==> src/rtl/branch_predictor_if.sv <==
// Fetch/resolve/flush bundle between the front end and the branch predictor.
// The master drives lookups and resolutions; the slave returns predictions.
interface branch_predictor_if #(
  parameter int XLEN = 32
);
  logic            fetch_valid;
  logic [XLEN-1:0] fetch_pc;
  logic            pred_valid;
  logic            pred_hit;
  logic            pred_taken;
  logic [XLEN-1:0] pred_target;
  logic            res_valid;
  logic [XLEN-1:0] res_pc;
  logic            res_is_jump;
  logic            res_taken;
  logic [XLEN-1:0] res_target;
  logic            flush;

  modport master (
    output fetch_valid, fetch_pc,
    output res_valid, res_pc, res_is_jump, res_taken, res_target,
    output flush,
    input  pred_valid, pred_hit, pred_taken, pred_target
  );

  modport slave (
    input  fetch_valid, fetch_pc,
    input  res_valid, res_pc, res_is_jump, res_taken, res_target,
    input  flush,
    output pred_valid, pred_hit, pred_taken, pred_target
  );
endinterface

==> src/rtl/branch_predictor.sv <==
// Direct-mapped BTB with 2-bit saturating direction counters, flop storage.
// One lookup and one resolution per cycle; prediction is registered.
module branch_predictor #(
  parameter int XLEN    = 32,
  parameter int ENTRIES = 16,
  parameter int TAG_W   = 8
) (
  input  logic               clk_i,
  input  logic               rst_i,
  branch_predictor_if.slave  bp_if
);

  localparam int IDX_W   = $clog2(ENTRIES);
  localparam int TAG_LSB = IDX_W + 2;

  typedef logic [IDX_W-1:0] idx_t;
  typedef logic [TAG_W-1:0] tag_t;
  typedef logic [XLEN-1:0]  addr_t;
  typedef logic [1:0]       ctr_t;

  function automatic ctr_t ctr_step(input ctr_t ctr, input logic up);
    ctr_t res;
    if (up) begin
      res = (ctr == 2'b11) ? 2'b11 : ctr + 2'b01;
    end else begin
      res = (ctr == 2'b00) ? 2'b00 : ctr - 2'b01;
    end
    return res;
  endfunction

  logic [ENTRIES-1:0] valid_q, valid_d;
  tag_t               tag_q    [ENTRIES];
  tag_t               tag_d    [ENTRIES];
  addr_t              target_q [ENTRIES];
  addr_t              target_d [ENTRIES];
  ctr_t               ctr_q    [ENTRIES];
  ctr_t               ctr_d    [ENTRIES];

  logic  pred_valid_q, pred_valid_d;
  logic  pred_hit_q, pred_hit_d;
  logic  pred_taken_q, pred_taken_d;
  addr_t pred_target_q, pred_target_d;

  idx_t f_idx_s, r_idx_s;
  tag_t f_tag_s, r_tag_s;
  logic f_hit_s, r_hit_s, r_take_s;
  logic unused_s;

  assign f_idx_s  = bp_if.fetch_pc[TAG_LSB-1:2];
  assign f_tag_s  = bp_if.fetch_pc[TAG_LSB+TAG_W-1:TAG_LSB];
  assign r_idx_s  = bp_if.res_pc[TAG_LSB-1:2];
  assign r_tag_s  = bp_if.res_pc[TAG_LSB+TAG_W-1:TAG_LSB];
  assign f_hit_s  = valid_q[f_idx_s] && (tag_q[f_idx_s] == f_tag_s);
  assign r_hit_s  = valid_q[r_idx_s] && (tag_q[r_idx_s] == r_tag_s);
  assign r_take_s = bp_if.res_taken | bp_if.res_is_jump;
  assign unused_s = ^{bp_if.fetch_pc, bp_if.res_pc};

  // Lookup reads pre-update table contents; outputs hold when no fetch.
  always_comb begin
    pred_valid_d  = 1'b0;
    pred_hit_d    = pred_hit_q;
    pred_taken_d  = pred_taken_q;
    pred_target_d = pred_target_q;
    if (bp_if.fetch_valid) begin
      pred_valid_d  = 1'b1;
      pred_hit_d    = f_hit_s;
      pred_taken_d  = f_hit_s && ctr_q[f_idx_s][1];
      pred_target_d = (f_hit_s && ctr_q[f_idx_s][1]) ? target_q[f_idx_s]
                                                       : bp_if.fetch_pc + XLEN'(32'd4);
    end else begin
      pred_valid_d  = 1'b0;
    end
  end

  // Table training; flush clears valids only and drops any same-cycle update.
  always_comb begin
    valid_d  = valid_q;
    tag_d    = tag_q;
    target_d = target_q;
    ctr_d    = ctr_q;
    if (bp_if.flush) begin
      valid_d = {ENTRIES{1'b0}};
    end else if (bp_if.res_valid) begin
      if (r_hit_s) begin
        ctr_d[r_idx_s] = bp_if.res_is_jump ? 2'b11
                                           : ctr_step(ctr_q[r_idx_s], bp_if.res_taken);
        if (r_take_s) begin
          target_d[r_idx_s] = bp_if.res_target;
        end else begin
          target_d[r_idx_s] = target_q[r_idx_s];
        end
      end else if (r_take_s) begin
        valid_d[r_idx_s]  = 1'b1;
        tag_d[r_idx_s]    = r_tag_s;
        target_d[r_idx_s] = bp_if.res_target;
        ctr_d[r_idx_s]    = bp_if.res_is_jump ? 2'b11 : 2'b10;
      end else begin
        valid_d = valid_q;
      end
    end else begin
      valid_d = valid_q;
    end
  end

  // Table state; counters come out of reset weakly not-taken.
  always_ff @(posedge clk_i) begin
    if (rst_i) begin
      valid_q <= {ENTRIES{1'b0}};
      for (int i = 0; i < ENTRIES; i++) begin
        tag_q[i]    <= {TAG_W{1'b0}};
        target_q[i] <= {XLEN{1'b0}};
        ctr_q[i]    <= 2'b01;
      end
    end else begin
      valid_q  <= valid_d;
      tag_q    <= tag_d;
      target_q <= target_d;
      ctr_q    <= ctr_d;
    end
  end

  // Prediction output register; reset discards any in-flight lookup.
  always_ff @(posedge clk_i) begin
    if (rst_i) begin
      pred_valid_q  <= 1'b0;
      pred_hit_q    <= 1'b0;
      pred_taken_q  <= 1'b0;
      pred_target_q <= {XLEN{1'b0}};
    end else begin
      pred_valid_q  <= pred_valid_d;
      pred_hit_q    <= pred_hit_d;
      pred_taken_q  <= pred_taken_d;
      pred_target_q <= pred_target_d;
    end
  end

  assign bp_if.pred_valid  = pred_valid_q;
  assign bp_if.pred_hit    = pred_hit_q;
  assign bp_if.pred_taken  = pred_taken_q;
  assign bp_if.pred_target = pred_target_q;

endmodule

==> src/flat_wrapper.sv <==
// flat-port wrapper written by rule: the top's interface ports become plain ports
module branch_predictor_flat 
#(
  parameter int XLEN    = 32,
  parameter int ENTRIES = 16,
  parameter int TAG_W   = 8
)
  (clk_i, rst_i, bp_if_fetch_valid, bp_if_fetch_pc, bp_if_res_valid, bp_if_res_pc, bp_if_res_is_jump, bp_if_res_taken, bp_if_res_target, bp_if_flush, bp_if_pred_valid, bp_if_pred_hit, bp_if_pred_taken, bp_if_pred_target);
  branch_predictor_if #(.XLEN(XLEN)) bp_if_i ();
  input  logic clk_i;
  input  logic rst_i;
  input wire logic [$bits(bp_if_i.fetch_valid)-1:0] bp_if_fetch_valid;
  input wire logic [$bits(bp_if_i.fetch_pc)-1:0] bp_if_fetch_pc;
  input wire logic [$bits(bp_if_i.res_valid)-1:0] bp_if_res_valid;
  input wire logic [$bits(bp_if_i.res_pc)-1:0] bp_if_res_pc;
  input wire logic [$bits(bp_if_i.res_is_jump)-1:0] bp_if_res_is_jump;
  input wire logic [$bits(bp_if_i.res_taken)-1:0] bp_if_res_taken;
  input wire logic [$bits(bp_if_i.res_target)-1:0] bp_if_res_target;
  input wire logic [$bits(bp_if_i.flush)-1:0] bp_if_flush;
  output wire logic [$bits(bp_if_i.pred_valid)-1:0] bp_if_pred_valid;
  output wire logic [$bits(bp_if_i.pred_hit)-1:0] bp_if_pred_hit;
  output wire logic [$bits(bp_if_i.pred_taken)-1:0] bp_if_pred_taken;
  output wire logic [$bits(bp_if_i.pred_target)-1:0] bp_if_pred_target;
  assign bp_if_i.fetch_valid = bp_if_fetch_valid;
  assign bp_if_i.fetch_pc = bp_if_fetch_pc;
  assign bp_if_i.res_valid = bp_if_res_valid;
  assign bp_if_i.res_pc = bp_if_res_pc;
  assign bp_if_i.res_is_jump = bp_if_res_is_jump;
  assign bp_if_i.res_taken = bp_if_res_taken;
  assign bp_if_i.res_target = bp_if_res_target;
  assign bp_if_i.flush = bp_if_flush;
  assign bp_if_pred_valid = bp_if_i.pred_valid;
  assign bp_if_pred_hit = bp_if_i.pred_hit;
  assign bp_if_pred_taken = bp_if_i.pred_taken;
  assign bp_if_pred_target = bp_if_i.pred_target;
  branch_predictor #(.XLEN(XLEN), .ENTRIES(ENTRIES), .TAG_W(TAG_W)) u_core (.clk_i(clk_i), .rst_i(rst_i), .bp_if(bp_if_i));
endmodule
==> config.mk <==
export PLATFORM = ihp-sg13g2
export DESIGN_NAME = branch_predictor_flat
export DESIGN_NICKNAME = d
export VERILOG_FILES = /design/src/rtl/branch_predictor_if.sv /design/src/rtl/branch_predictor.sv /design/src/flat_wrapper.sv
export SDC_FILE = /design/constraint.sdc
export NUM_CORES = 2
export LEC_CHECK = 0
export CAP_MARGIN = 20
export CORE_UTILIZATION = 69
export DETAILED_ROUTE_END_ITERATION = 6
export DONT_BUFFER_PORTS = 1
export GPL_ROUTABILITY_DRIVEN = 0
export PLACE_DENSITY = 0.88
export SETUP_SLACK_MARGIN = 0.15
export SLEW_MARGIN = 20
export SYNTH_ARGS = -nofsm -noshare
export SYNTH_HDL_FRONTEND = slang
export SYNTH_SLANG_ARGS = --single-unit
==> constraint.sdc <==
create_clock -name clk_i -period 6.04 [get_ports clk_i]
set_input_delay 1.208 -clock clk_i [delete_from_list [all_inputs] [get_ports clk_i]]
set_output_delay 1.208 -clock clk_i [all_outputs]
set_load 0.05 [all_outputs]
==> results_dict.tcl <==
set metrics [dict create \
    status "finished with violations" \
    violations "fanout limit" \
    yosys_warnings 1 \
    diodes 0 \
    drive_above_1_share_pct 2.763 \
    nets 5239 \
    fmax_mhz 193.7 \
    drcViolationCount 0 \
    die_w_um 391.6 \
    cts_num_sinks 723 \
    cp-end-kind "flop" \
    synth_top_area_share_pct 40.36 \
    overflow 0 \
    antenna_found_initial 0 \
    cts_tree "built" \
    ant_nets 0 \
    final_common_cell "nor3_1" \
    cts-root-buf "buf_16" \
    die_height_um 391.6 \
    skew_ps 20.89 \
    max-slew-margin-rel_pct 44.30 \
    max_cap_violations 0 \
    tns_ps 0 \
    ioPinCount 138 \
    yosysSeqAreaShare_pct 40.36 \
    fillers 4753 \
    critPathKind "primary input to flop" \
    clk_pin_slew_ps 30 \
    io_buffers 0 \
    synth_ff_type "dfrbpq_1" \
    post-route-period-util_pct 85.46 \
    tap_cells 0 \
    ys_seq_elements 723 \
    cts_resized 0 \
    hold_viol_final 0 \
    critPathLaunchType "primary input" \
    grtUsageTotal_pct 20.13 \
    initial_core_util_pct 70.09 \
    grt_pass1_wl_um 355500 \
    grt_max_degree 679 \
    netSwitchingFraction_pct 15.55 \
    finalNonFillerCells 5140 \
    peakVddDrop_v 0.004136 \
    clk_path_buf_depth 3 \
    cts_made_buffers 108 \
    drt_first_pass_iters 6 \
    rows 93 \
    grt_pass1_vias 42550 \
    sequentialPowerShare_pct 57.8 \
    power.leakage_nw 2651 \
    dieArea_mm2 0.1534 \
    vias_per_cell 8.942 \
    dp.cells 5025 \
    synth_top_area_cell "dfrbpq_1" \
    syn_to_final_growth_pct 5.793 \
    slew_violations 0 \
    wirelength_um 245900 \
    dpl.hpwl_um 162100 \
    rsz0062_at_grt "false" \
    p_comb_share_pct 5.0 \
    power_density_mw_per_mm2 123.0 \
    drv_fanout 2 \
    period_minus_slack_ps 5162 \
    core_area_mm2 0.1252 \
    wire_per_inst_um 47.84 \
    synthCells 4520 \
    avgSynthCellArea_um2 19.42 \
    drt_iter0_drc 6746 \
    internal_power_mw 9.640 \
    clkPwrFrac_pct 37.3 \
    setup_viol 0 \
    worst_slew_pin_slew_ps 1397 \
    crit_fanout 170 \
    vias 45960 \
    hp-class "flop to flop" \
    most-common-layout-cells "nor3_1, dfrbpq_1, tiehi" \
    post-cts-setup-buffers 0 \
    required_ps 6200 \
    htree_levels 4 \
    insertion_delay_ps 360 \
    cts_hold_buf 0 \
    p_switching_mw 1.775 \
    synth.cell_area_mm2 0.08776 \
    worst_ep_arrival_time_ps 5320 \
    synthTopCellsByArea "dfrbpq_1, mux4_1, nor3_1, a221oi_1, buf_8" \
    ys_types 34 \
]
-- worst max-delay path, stage by stage --
cell,delay [ps]
buf_8,690
mux4_1,380
nor2_1,50
nor4_2,210
nand3b_1,180
a221oi_1,500
buf_1,240
buf_2,200
buf_1,270
buf_1,240
buf_1,170
and4_1,180
buf_1,190
buf_1,240
a221oi_1,90
nor3_1,150
-- cells by family (layout without fill, tap and decap cells) --
group                  after synthesis  in the layout  synth area share [%]
flip-flops                         723            723                 40.36
AO/OA/AOI/OAI                      930            930                 12.86
AND/OR/NAND/NOR                   1540           1540                 16.20
XOR/XNOR                            29             29                0.4797
multiplexers                       478            478                 18.98
buffers and inverters              819            717                 11.11
other                                1            723              0.008270
-- synth_stat cells (2+ instances only) --
cell type and count:
and2_1 10, a22oi_1 9, nor4_2 3, and3_1 7, or2_1 45, nand3_1 140, inv_1 12, a21oi_1 230
xor2_1 16, o21ai_1 169, and4_1 63, buf_8 149, a221oi_1 519, nor3_1 1077, buf_16 4, nand4_1 23
buf_1 401, nor2_1 101, mux2_1 78, nand2b_1 11, buf_2 108, nor4_1 14, buf_4 144, nand3b_1 2
dfrbpq_1 723, a21o_1 3, mux4_1 400, nand2_1 32, nor2b_1 10, xnor2_1 13
-- per-layer routing --
layer | wire, um | track usage [%] | vias to the layer above
Metal3 | 101900 | 29.99 | 4995
Metal2 | 98070 | 45.99 | 21340
Metal1 | - | - | 19240
Metal4 | 39630 | 5.045 | 385
Metal5 | 6290 | 1.356 | -
-- layout make-up --
type                    count  area, um2  share of cell area (%)
clock buffers             114       5171                   5.570
multi-input cells        2977      42580                   45.87
tie cells                 723       5247                   5.652
flip-flops and latches    723      35420                   38.15
repair buffers            590       4349                   4.684
inverters                  13      72.58                 0.07817
-- power by group through the flow --
stage	registers, mW	logic, mW	clock network, mW
after floorplan	6.63	0.627	0
after global placement	6.64	0.524	0
after detailed placement	6.65	0.530	0
after CTS	6.59	0.534	4.19
after global routing	6.60	0.629	4.36
final	6.60	0.566	4.26
-- registers in the layout (all words and copies together), names as in the netlist --
name	flops
u_core.bp_if.pred_target	32
u_core.ctr_q	32
u_core.bp_if.pred_valid	1
u_core.tag_q	128
u_core.valid_q	16
u_core.bp_if.pred_hit	1
u_core.target_q	512
u_core.bp_if.pred_taken	1
-- per-stage QoR --
step	power, mW	instance area [um2]	util (%)	setup WS [ps]	hold WS, ps
global route	11.59	92840	74.15	829.7	316.4
global placement	7.168	87650	70.00	1190	282.4
finish	11.42	92840	74.15	878.0	299.9
detailed placement	7.176	87650	70.00	1178	292.5
floorplan	7.261	93000	-	3122	270.8
CTS	11.32	92820	74.13	1429	298.7
-- worst paths after layout --
path / startpoint / slack [ps] / endpoint / depth (start not counted)
setup / recovery: bp_if_res_pc[2] / 880 / u_core.target_q[460] / 16
hold / removal: u_core.valid_q[0] / 300 / u_core.valid_q[0] / 2
setup reg to reg: u_core.valid_q[14] / 2530 / u_core.target_q[460] / 15
hold reg to reg: u_core.valid_q[0] / 300 / u_core.valid_q[0] / 2
(Power assumes the default switching activity.)
